<file path="src/rtl/bus_cycle_sequencer.sv">
// Memory bus cycle sequencer: arbitrates fetch vs data access and walks each
// access through SETUP -> STROBE -> DONE with a programmable wait-state count.
module bus_cycle_sequencer #(
   parameter int WAIT_STATES = 1
) (
   input  logic        CLK,
   input  logic        RESET,
   input  logic        FETCH_REQ,
   output logic        FETCH_ACK,
   input  logic        DATA_REQ,
   input  logic        DATA_WR,
   input  logic [1:0]  DATA_SRC,
   output logic        DATA_ACK,
   input  logic        MEM_WAIT,
   input  logic [15:0] MEM_DATA_IN,
   output logic [15:0] RDATA,
   output logic [1:0]  ADDR_BUSX,
   output logic        MEM_RD,
   output logic        MEM_WR,
   output logic        BUSY
);

   typedef enum logic [1:0] {S_IDLE, S_SETUP, S_STROBE, S_DONE} state_t;

   localparam logic [2:0] WS = 3'(WAIT_STATES);

   state_t     r_state;
   logic [2:0] r_cnt;
   logic       r_last_data;
   logic       r_op_fetch;
   logic       r_op_wr;
   logic       w_grant_fetch;

   // Under contention the side not served last wins; r_last_data=1 means data went last.
   assign w_grant_fetch = FETCH_REQ && (!DATA_REQ || r_last_data);

   always_ff @(posedge CLK) begin
      if (RESET) begin
         r_state     <= S_IDLE;
         r_cnt       <= 3'd0;
         r_last_data <= 1'b1;
         r_op_fetch  <= 1'b0;
         r_op_wr     <= 1'b0;
         ADDR_BUSX   <= 2'd0;
         MEM_RD      <= 1'b0;
         MEM_WR      <= 1'b0;
         FETCH_ACK   <= 1'b0;
         DATA_ACK    <= 1'b0;
         BUSY        <= 1'b0;
         RDATA       <= 16'h0000;
      end else begin
         FETCH_ACK <= 1'b0;
         DATA_ACK  <= 1'b0;
         case (r_state)
            S_IDLE: begin
               if (FETCH_REQ || DATA_REQ) begin
                  r_op_fetch <= w_grant_fetch;
                  r_op_wr    <= !w_grant_fetch && DATA_WR;
                  ADDR_BUSX  <= w_grant_fetch ? 2'd0 : DATA_SRC;
                  BUSY       <= 1'b1;
                  r_state    <= S_SETUP;
               end
            end
            S_SETUP: begin
               r_cnt   <= WS;
               MEM_RD  <= !r_op_wr;
               MEM_WR  <= r_op_wr;
               r_state <= S_STROBE;
            end
            S_STROBE: begin
               if (r_cnt != 3'd0) begin
                  r_cnt <= r_cnt - 3'd1;
               end else if (!MEM_WAIT) begin
                  MEM_RD    <= 1'b0;
                  MEM_WR    <= 1'b0;
                  FETCH_ACK <= r_op_fetch;
                  DATA_ACK  <= !r_op_fetch;
                  if (!r_op_wr)
                     RDATA <= MEM_DATA_IN;
                  r_state <= S_DONE;
               end
            end
            S_DONE: begin
               r_last_data <= !r_op_fetch;
               ADDR_BUSX   <= 2'd0;
               BUSY        <= 1'b0;
               r_state     <= S_IDLE;
            end
            default: r_state <= S_IDLE;
         endcase
      end
   end

endmodule

</file>
<file path="config.mk">
export PLATFORM = asap7
export DESIGN_NAME = bus_cycle_sequencer
export DESIGN_NICKNAME = d
export VERILOG_FILES = /design/src/rtl/bus_cycle_sequencer.sv
export SDC_FILE = /design/constraint.sdc
export NUM_CORES = 1
export LEC_CHECK = 0
export BUFFER_PORTS_ARGS = -buffer_cell BUFx2_ASAP7_75t_R
export CAP_MARGIN = 20
export CORE_AREA = 1 1 10.3 9.6
export CORNER = BC
export CTS_CLUSTER_SIZE = 12
export DETAILED_ROUTE_END_ITERATION = 12
export DIE_AREA = 0 0 11.3 10.6
export RECOVER_POWER = 100
export REMOVE_ABC_BUFFERS = 1
export SLEW_MARGIN = 15
export SYNTH_ARGS = -nofsm -noshare
export SYNTH_HDL_FRONTEND = slang
export SYNTH_SLANG_ARGS = --single-unit
</file>
<file path="constraint.sdc">
# times in ps, capacitances in fF
create_clock -name CLK -period 330 [get_ports CLK]
set_input_delay 33 -clock CLK [delete_from_list [all_inputs] [get_ports CLK]]
set_output_delay 33 -clock CLK [all_outputs]
set_load 5 [all_outputs]
</file>
; ---- Word level (Yosys, flattened, before mapping)
; Index checks and enable logic that the tools add are counted.
[totals]
word_cells = 58
out_inout_bits = 23
regBits = 31
inputBits = 24
[op_classes]
bitwise = 4
n_reduce_logical = 19
addsub = 1
n_eq_ne = 7
muxes = 15
[ops]
columns = cell, n
row1 = 2-bit two-way mux, 5
row2 = 2-bit != test (second input constant), 4
row3 = 2-bit case mux with 4 select lines, 1
row4 = 1-bit case mux with 2 select lines, 3
row5 = 3-bit case mux with 2 select lines, 1
row6 = 2-bit AND reduction, 3
row7 = 3-bit AND reduction, 2
row8 = 2-bit equality test (second input constant), 2
row9 = 1-bit zero test, 4
row10 = 1-bit NOT, 4
row11 = 2-bit case mux with 2 select lines, 1
row12 = 4-bit AND reduction, 1
row13 = 2-bit nonzero test, 2
row14 = 4-bit OR reduction, 1
row15 = 1-bit two-way mux, 3
row16 = 3-bit two-way mux, 1
row17 = 3-bit nonzero test, 1
row18 = 3-bit by 1-bit subtractor with 3-bit output (second input constant), 1
row19 = 2-bit by 1-bit equality test with 1-bit output (second input constant), 1
row20 = 1-bit logical AND, 2
row21 = 2-bit zero test, 1
row22 = 1-bit logical OR, 2

; ---- Logic depth before layout (Yosys ltp)
; Gate-level depths: netlist of run 1.
[logic_depth]
word_depth = 6
mapped_depth = 7
depth_no_buf = 4

; ---- Least setup slack after synthesis of run 1
; Ideal clock, no wire load.
[synth_timing]
path_kind = register to register
start = register r_state[0]
end = register RDATA[0]
required_time_ps = 319.9
stages_incl_launch_ff = 8
arrival_time_ps = 165.3
n_path_buf = 3
synth_period_minus_slack_ps = 175.4
setup_slack_ps = 154.6
setup_time_ps = 10.1
path_cell_list = DFFHQNx1 > BUFx6f > AND3x1 > AND4x1 > BUFx6f > NAND2x2 > BUFx6f > OA211x2
[synth_between]
elab_chain_cells = 2
[synth_lines]
columns = item, line
row1 = start: declaration, 27  ; state_t r_state;
row2 = start signal: assignment, 39  ; r_state <= S_IDLE;
row3 = start signal: assignment, 61  ; r_state <= S_SETUP;
row4 = start signal: assignment, 68  ; r_state <= S_STROBE;
row5 = 2-bit equality test, 54  ; case (r_state)
row6 = 4-bit AND reduction (no source line), n/a
row7 = end signal: assignment, 50  ; RDATA <= 16'h0000;
row8 = end signal: assignment, 79  ; RDATA <= MEM_DATA_IN;
row9 = end: declaration, 16  ; output logic [15:0] RDATA,
; No other way between the ends.
; A chain may end at the register's enable or synchronous reset.

; ---- Final worst setup path of run 1
[layout_timing]
start = register r_state[0]
end = register RDATA[14]
; The elaborated chain is that of the path after synthesis.

==> results of run 1 <==
==> worst paths after layout <==
check / to / slack [ps] / cells after the start
max: RDATA[14]$_SDFFE_PP0P_ / 81 / 4
min reg2reg: DATA_ACK$_SDFF_PP0_ / 42 / 1
min: BUSY$_SDFFE_PP0P_ / 6 / 2
max reg2reg: RDATA[14]$_SDFFE_PP0P_ / 81 / 4
==> final cells by class <==
| class | instances | area (um^2) |
|---|---|---|
| flip-flops and latches | 31 | 9.04 |
| repair buffers | 46 | 3.35 |
| inverters | 36 | 1.57 |
| multi-input cells | 71 | 7.28 |
| fillers | 387 | 53.8 |
| well taps | 62 | 1.81 |
| clock buffers | 6 | 0.437 |
==> worst register-to-register path: cells and delay by family (launching register included) <==
kind	cells	stage delay, ps
AO/OA/AOI/OAI	1	40
flip-flops	1	57
AND/OR/NAND/NOR	3	152
==> layer usage <==
metal / global-route usage [%] / vias to the layer above / share of wire, %
M1: - / 575 / -
M2: 9.03 / 694 / 41
M3: 6.91 / 86 / 43
M4: 2.88 / 36 / 11
M5: 1.63 / 0 / 5.4
M6: 0 / 0 / 0
M7: 0 / - / 0
==> cells in the mapped netlist (all sizes together), types with 2 or more instances <==
master / number
AND2: 7
INV: 36
OA21: 2
AND4: 2
NAND2: 5
AO21: 18
BUF: 9
OA211: 19
AND3: 3
DFFHQN: 31
AO32: 6
AOI21: 2
==> cells by family (layout without fill, tap and decap cells) <==
logic type                 Yosys count  count (layout)
AOI/OAI and AO/OA                   50              50
adders and majority gates            1               1
buffers and inverters               45              88
DFF                                 31              31
and+or+nand+nor                     20              20
==> per-stage QoR <==
stage	util, %	hold slack, ps	instances	setup slack (ps)	instance area [um^2]
after floorplan	-	27.7	138	123	17.9
after global placement	29.9	42.6	246	101	23.1
after detailed placement	29.9	41.7	246	97.7	23.1
after CTS	30.5	4.62	252	102	23.5
after global routing	30.4	4.30	252	70.3	23.5
final	30.4	5.58	252	80.8	23.5
==> state kept, by name, summed over array words and instances, names as in the netlist <==
signal       flops
RDATA           16
r_op_wr          1
MEM_RD           1
DATA_ACK         1
r_cnt            3
BUSY             1
r_last_data      1
r_state          2
r_op_fetch       1
FETCH_ACK        1
MEM_WR           1
ADDR_BUSX        2
==> power by group through the flow <==
stage	Clock, mW	Sequential [mW]	Combinational (mW)
final	0.0689	0.162	0.0661
after global routing	0.0741	0.162	0.0694
after CTS	0.0704	0.162	0.0669
after detailed placement	0	0.167	0.0667
after global placement	0	0.167	0.0664
after floorplan	0	0.166	0.0487
==> flow_summary_export.csv, run 1 <==
group,metric,value,unit
min_path,min_path_type,"in2reg",
detailed_routing,wl_m4,43,um
timing,timing.slew.headroom,62.2,%
floorplan,rows,31,
synth,synth_seq_cells,31,
power,pwr-share-comb,22.3,%
synth,netlist_top_cells_area,"DFFHQNx1, OA211x2, AO21x1",
clock_tree,cts_sinks,31,
synth,ys_seq_area_share,48.0,%
clock_tree,cts-root-buf,"BUFx2",
synth,yosys.area_share.adder,0.697,%
synth,netlist.area_leader.share,48.0,%
floorplan,die_y,10.6,um
timing,rsz0062_at_grt,"no",
clock_tree,cts_buffer_depth,2,
critical_path,startpoint_type,"flip-flop",
clock_tree,post-cts-setup-buffers,0,
clock_tree,cts-buffers-inserted,5,
timing,max_freq,4.01,GHz
clock_tree,clkLatencyLatePin,36,ps
timing,min_period_over_period,75.5,%
clock_tree,clkTransAtPathRegs,19,ps
critical_path,crit_path_end_kind,"flip-flop",
synth,post_synth_instance_area,18.8,um^2
detailed_routing,m3WireLength,167,um
timing,finalSetupViolCount,0,
power,leakage,14.4,nW
power,pwr_density_cell,12600,mW/mm^2
floorplan,die_width,11.3,um
critical_path,critical_path_class,"reg2reg",
detailed_routing,firstDrtPassIters,3,
power,seqPwrFrac,54.5,%
timing,min_period,249,ps
synth,synth-xor-area-share,0,%
critical_path,cp_top_family,"simple AND/OR/NAND/NOR gates",
detailed_routing,post_drt_wl_per_cell,1.55,um
timing,setup_tns,0,ps
floorplan,pin_count,47,
synth,ys.flop_type,"DFFHQNx1",
power,p_sw_share,29.0,%
min_path,hp-start,"RESET",
power,switching_power,0.0859,mW
synth,synth_compound_area_share,28.4,%
synth,ys_async_sr_fraction,0,%
floorplan,start_util,24.4,%
detailed_routing,dr_total_vias,1391,
power,vdd_drop_max,2.10,mV
synth,post_synth_inst_count,147,
layout,diodes,0,
detailed_routing,drtAntennaViolNets,0,
clock_tree,cts.repair.resized,0,
critical_path,critPathRequiredTime,365,ps
clock_tree,htree_levels,2,
outcome,status,"complete, no violations",
layout,drive_above_1_share,43.2,%
critical_path,cpPeakStageDelay,63,ps
power,finalPower,0.297,mW
power,clock_power_share,23.2,%
critical_path,cp.arrival,285,ps
critical_path,slowest_stage,"AND4x1",
detailed_routing,drt_iter0_markers,54,
synth,syn_avg_cell_area,0.128,um^2
synth,yosys.area.top_type,"DFFHQNx1",
synth,ys_types,22,
critical_path,r2r-start,"r_state[0]$_SDFFE_PP0P_",
flow_run,cap_violations,0,
critical_path,path_buf_inv,0,
timing,tightest_slew,121,ps
global_routing,grt_first_pass_wirelength,610,um
synth,yosys.area_share.simple,9.83,%
floorplan,dieArea,120,um^2
critical_path,worstSetupStartpoint,"r_state[0]$_SDFFE_PP0P_",
timing,hold_viol,0,
clock_tree,cts_tree,"built",
floorplan,core,77.3,um^2
global_routing,grt_max_degree,30,
detailed_routing,routed_wl,391,um
layout,area_growth,24.7,%
critical_path,cp_cell_sequence,"AND3x1 -> AND4x1 -> NAND2x1 -> OA211x2",
place,routabilityCongestion,0.501,
timing,slew_violations,0,
clock_tree,hold_buffers,0,
global_routing,grtUsageTotal,4.12,%
global_routing,grt_pass1_vias,1368,
place,port_buffers,46,
detailed_routing,viasPerCell,5.52,
critical_path,critPathMaxFanout,20,
place,hpwl,287,um
layout,final_common_cell,"BUFx2",
synth,synth_comb_area_leader,"compound AO/OA/AOI/OAI gates",
power,intPower,0.211,mW
timing,finalClockSkew,2.03,ps
detailed_routing,drt-m2-wl,159,um
detailed_routing,drc,0,
layout,final_cell_mix,"BUFx2, INVx1, DFFHQNx1",
synth,yosysWarnings,1,
global_routing,grt-ovfl-total,0,
layout,nets,215,
No activity file was read; power rests on OpenSTA's default activity.
==> inputs of run 2 (changes only) <==
==> constraint.sdc (replaced) <==
# times in ps, capacitances in fF
create_clock -name CLK -period 200 [get_ports CLK]
set_input_delay 20 -clock CLK [delete_from_list [all_inputs] [get_ports CLK]]
set_output_delay 20 -clock CLK [all_outputs]
set_load 5 [all_outputs]
==> flow_summary_export.csv, run 2 (synthesis results as in run 1) <==
group,metric,value,unit
outcome,status,"complete, no violations",
layout,largestRegisters,"RDATA (16), r_cnt (3)",
power,p_sw_share,28.6,%
floorplan,die_width,11.3,um
layout,diodes,0,
floorplan,die_y,10.6,um
global_routing,grt_pass1_vias,1373,
detailed_routing,drt_iter0_markers,32,
detailed_routing,routed_wl,406,um
detailed_routing,viasPerCell,5.25,
clock_tree,cts-buffers-inserted,5,
clock_tree,cts_buffer_depth,2,
place,routabilityCongestion,0.511,
power,leakage,16.0,nW
global_routing,grtUsageTotal,4.28,%
timing,timing.slew.headroom,77.2,%
place,port_buffers,46,
critical_path,crit_path_end_kind,"flip-flop",
critical_path,critPathMaxFanout,9,
floorplan,rows,31,
power,vdd_drop_max,3.04,mV
detailed_routing,drtAntennaViolNets,0,
timing,slew_violations,0,
global_routing,grt-ovfl-total,0,
power,seqPwrFrac,49.3,%
layout,largest_reg_flops,16,
power,pwr-share-comb,23.6,%
timing,rsz0062_at_grt,"no",
timing,max_freq,5.65,GHz
power,pwr_density_cell,20700,mW/mm^2
layout,final_cell_mix,"BUFx2, INVx1, DFFHQNx1",
timing,min_period,177,ps
detailed_routing,post_drt_wl_per_cell,1.45,um
flow_run,cap_violations,0,
layout,regMostFlops,"RDATA",
detailed_routing,firstDrtPassIters,2,
clock_tree,post-cts-setup-buffers,0,
critical_path,cpPeakStageDelay,46,ps
critical_path,cp.arrival,207,ps
power,finalPower,0.533,mW
timing,tightest_slew,72.9,ps
floorplan,dieArea,120,um^2
timing,min_period_over_period,88.5,%
floorplan,pin_count,47,
floorplan,core,77.3,um^2
layout,drive_above_1_share,50.9,%
timing,hold_viol,0,
global_routing,grt_first_pass_wirelength,633,um
power,clock_power_share,27.1,%
critical_path,slowest_stage,"DFFHQNx1",
timing,finalSetupViolCount,0,
critical_path,critPathRequiredTime,230,ps
layout,area_growth,36.6,%
clock_tree,clkTransAtPathRegs,22,ps
clock_tree,cts.repair.resized,0,
detailed_routing,drc,0,
power,switching_power,0.152,mW
min_path,min_path_type,"in2reg",
clock_tree,cts_sinks,31,
critical_path,cp_cell_sequence,"AND3x1 -> AND4x1 -> BUFx2 -> AO21x1 -> OA211x2",
timing,setup_tns,0,ps
clock_tree,cts_tree,"built",
timing,finalClockSkew,2.89,ps
floorplan,start_util,24.4,%
critical_path,startpoint_type,"flip-flop",
global_routing,grt_max_degree,17,
clock_tree,clkLatencyLatePin,37,ps
place,hpwl,307,um
layout,final_common_cell,"BUFx2",
detailed_routing,dr_total_vias,1471,
layout,nets,241,
critical_path,critical_path_class,"reg2reg",
power,intPower,0.381,mW
clock_tree,htree_levels,2,
clock_tree,hold_buffers,4,
layout,num-fill-cells,404,
clock_tree,cts-root-buf,"BUFx2",
[run 2: power by group through the flow]
| stage | Combinational (mW) | Clock, mW | Sequential, mW |
|---|---|---|---|
| 2_1_floorplan | 0.0803 | 0 | 0.275 |
| 3_3_place_gp | 0.118 | 0 | 0.273 |
| 3_5_place_dp | 0.119 | 0 | 0.273 |
| 4_1_cts | 0.121 | 0.146 | 0.263 |
| 5_1_grt | 0.132 | 0.154 | 0.264 |
| 6_report | 0.126 | 0.145 | 0.263 |
[run 2: final cells by class]
class                   count  area [um^2]  area share, %
clock buffers               8        0.671           2.61
inverters                  36         1.57           6.12
flip-flops and latches     31         9.04           35.1
multi-input cells          71         7.33           28.5
repair buffers             72         5.31           20.6
well taps                  62         1.81           7.03
[run 2: worst paths after layout]
path,from,slack [ps],depth (start not counted),end
setup / recovery,r_cnt[0]$_SDFFE_PP0P_,23,5,RDATA[11]$_SDFFE_PP0P_
hold / removal,MEM_DATA_IN[4],2,2,RDATA[4]$_SDFFE_PP0P_
setup reg to reg,r_cnt[0]$_SDFFE_PP0P_,23,5,RDATA[11]$_SDFFE_PP0P_
hold reg to reg,r_op_fetch$_SDFFE_PP0P_,41,1,DATA_ACK$_SDFF_PP0_
[run 2: layer usage]
metal  wire length, um  up-vias  global-route usage (%)
M2                 165      727                    9.49
M7                   0        -                       0
M4                  41       33                    2.64
M6                   0        0                       0
M5                  25        0                    2.02
M3                 174       82                    7.14
M1                   -      629                       -
[run 2: worst max-delay path: cells and delay by family (launching register included)]
family	cells	cell delay (ps)
AO/OA/AOI/OAI	2	36
AND/OR/NAND/NOR	2	59
buffers and inverters	1	27
flip-flops	1	46
[run 2: through the flow]
| step | instances | hold WS (ps) | setup WS, ps | util, % | instance area [um^2] |
|---|---|---|---|---|---|
| after global routing | 280 | 0.159 | 18.3 | 33.3 | 25.7 |
| after detailed placement | 253 | 33.7 | 25.2 | 30.7 | 23.7 |
| after floorplan | 138 | 14.7 | -7.27 | - | 17.9 |
| after CTS | 265 | 0.103 | 27.4 | 31.9 | 24.7 |
| after global placement | 253 | 33.3 | 27.9 | 30.7 | 23.7 |
| final | 280 | 1.67 | 23.1 | 33.3 | 25.7 |
==> inputs of run 3 (changes only) <==
==> constraint.sdc (replaced) <==
# times in ps, capacitances in fF
create_clock -name CLK -period 205 [get_ports CLK]
set_input_delay 20.5 -clock CLK [delete_from_list [all_inputs] [get_ports CLK]]
set_output_delay 20.5 -clock CLK [all_outputs]
set_load 5 [all_outputs]
==> flow_summary_export.csv, run 3 (synthesis results as in run 1) <==
group,metric,value,unit
global_routing,grt-ovfl-total,0,
layout,final_cell_mix,"BUFx2, INVx1, DFFHQNx1",
layout,fin_util,31.8,%
critical_path,crit_path_end_kind,"flip-flop",
critical_path,r2r-start,"r_cnt[0]$_SDFFE_PP0P_",
timing,timing.slew.headroom,75.4,%
clock_tree,clkTransAtPathRegs,20,ps
global_routing,grtUsageTotal,4.21,%
clock_tree,clkLatencyLatePin,36,ps
layout,drive_above_1_share,47.5,%
timing,min_period_over_period,85.5,%
clock_tree,cts-root-buf,"BUFx2",
power,switching_power,0.140,mW
timing,fin_ws,29.7,ps
detailed_routing,drt-m2-wl,166,um
global_routing,grt_max_degree,20,
power,clock_power_share,22.8,%
global_routing,grt_pass1_vias,1402,
timing,hold_viol,0,
clock_tree,cts_tree,"built",
critical_path,critPathRequiredTime,234,ps
floorplan,core,77.3,um^2
flow_run,cap_violations,0,
floorplan,die_width,11.3,um
detailed_routing,wl_m4,41,um
power,p_sw_share,28.9,%
timing,min_period,175,ps
power,leakage,15.3,nW
detailed_routing,drc,0,
timing,slew_violations,0,
floorplan,pin_count,47,
place,port_buffers,46,
detailed_routing,post_drt_wl_per_cell,1.47,um
place,routabilityCongestion,0.512,
place,pre_cts_slack,30.4,ps
min_path,hp-start,"MEM_DATA_IN[15]",
power,vdd_drop_max,3.05,mV
layout,nets,229,
clock_tree,htree_levels,2,
layout,area_growth,30.6,%
clock_tree,cts-buffers-inserted,5,
layout,regMostFlops,"RDATA",
power,intPower,0.344,mW
layout,largest_reg_flops,16,
global_routing,grt_first_pass_wirelength,633,um
detailed_routing,routed_wl,390,um
critical_path,worst_r2r_path_depth,5,
floorplan,dieArea,120,um^2
min_path,holdPathStages,2,
detailed_routing,dr_total_vias,1460,
timing,rsz0062_at_grt,"no",
critical_path,cp.arrival,204,ps
timing,max_freq,5.70,GHz
layout,num-fill-cells,392,
detailed_routing,m3WireLength,156,um
floorplan,die_y,10.6,um
critical_path,startpoint_type,"flip-flop",
critical_path,critical_path_class,"reg2reg",
place,hpwl,299,um
power,pwr-share-comb,24.1,%
critical_path,worstSetupStartpoint,"r_cnt[0]$_SDFFE_PP0P_",
detailed_routing,drtAntennaViolNets,0,
timing,tightest_slew,78.8,ps
outcome,status,"complete, no violations",
min_path,min_path_type,"in2reg",
clock_tree,cts_buffer_depth,2,
detailed_routing,firstDrtPassIters,2,
timing,finalSetupViolCount,0,
layout,final_common_cell,"BUFx2",
detailed_routing,drt_iter0_markers,28,
critical_path,critPathMaxFanout,9,
layout,final-instance-count-excl-fill,266,
floorplan,start_util,24.4,%
power,seqPwrFrac,53.0,%
layout,diodes,0,
clock_tree,cts_sinks,31,
layout,largestRegisters,"RDATA (16), r_cnt (3)",
power,pwr_density_cell,19700,mW/mm^2
power,finalPower,0.484,mW
floorplan,rows,31,
detailed_routing,viasPerCell,5.49,
place,placed_cells,252,
timing,finalClockSkew,2.66,ps
## run 3: changes by cell type in the layout (fill, tap and decap cells not counted), sizes merged
cell  change
BUF      -14
## run 3: stage by stage
step	hold slack, ps	setup TNS, ps	cell area (um^2)
finish	2.04	0	24.6
global route	0.161	0	24.6
CTS	1.21	0	24.4
detailed placement	33.7	0	23.6
global placement	33.9	0	23.6
floorplan	15.2	-36.3	17.9
## run 3: final cells by class
| type | count | area [um^2] | area share (%) |
|---|---|---|---|
| sequential | 31 | 9.04 | 36.8 |
| multi-input combinational | 71 | 7.33 | 29.8 |
| timing repair buffer | 60 | 4.40 | 17.9 |
| tap | 62 | 1.81 | 7.35 |
| inverter | 36 | 1.57 | 6.40 |
| clock buffer | 6 | 0.437 | 1.78 |
## run 3: power by group through the flow
stage               sequential [mW]  clock [mW]  combinational (mW)
finish                        0.257       0.111               0.117
global route                  0.257       0.119               0.122
CTS                           0.257       0.114               0.117
detailed placement            0.266           0               0.115
global placement              0.266           0               0.115
floorplan                     0.268           0              0.0783
## run 3: what timing repair did
action | 4_1_cts | 5_1_grt
endpoints found under the hold margin | 5 | 4
setup buffers | 0 | 0
resized for setup | 0 | 0
hold buffers | 4 | 4
## run 3: worst paths after layout
path | end | slack, ps
max | RDATA[12]$_SDFFE_PP0P_ | 30
min | RDATA[15]$_SDFFE_PP0P_ | 2
max reg2reg | RDATA[12]$_SDFFE_PP0P_ | 30
min reg2reg | DATA_ACK$_SDFF_PP0_ | 42
## run 3: metal layers
layer / share of wire (%) / GRT usage (%)
M6: 0 / 0
M5: 6.7 / 2.13
M4: 11 / 2.70
M7: 0 / 0
M3: 40 / 6.72
M2: 43 / 9.43
## run 3: worst max-delay path, stage by stage (launching register included)
cell	delay, ps
DFFHQNx1	46
AND3x1	24
AND4x1	34
BUFx2	27
AO21x1	16
OA211x2	19
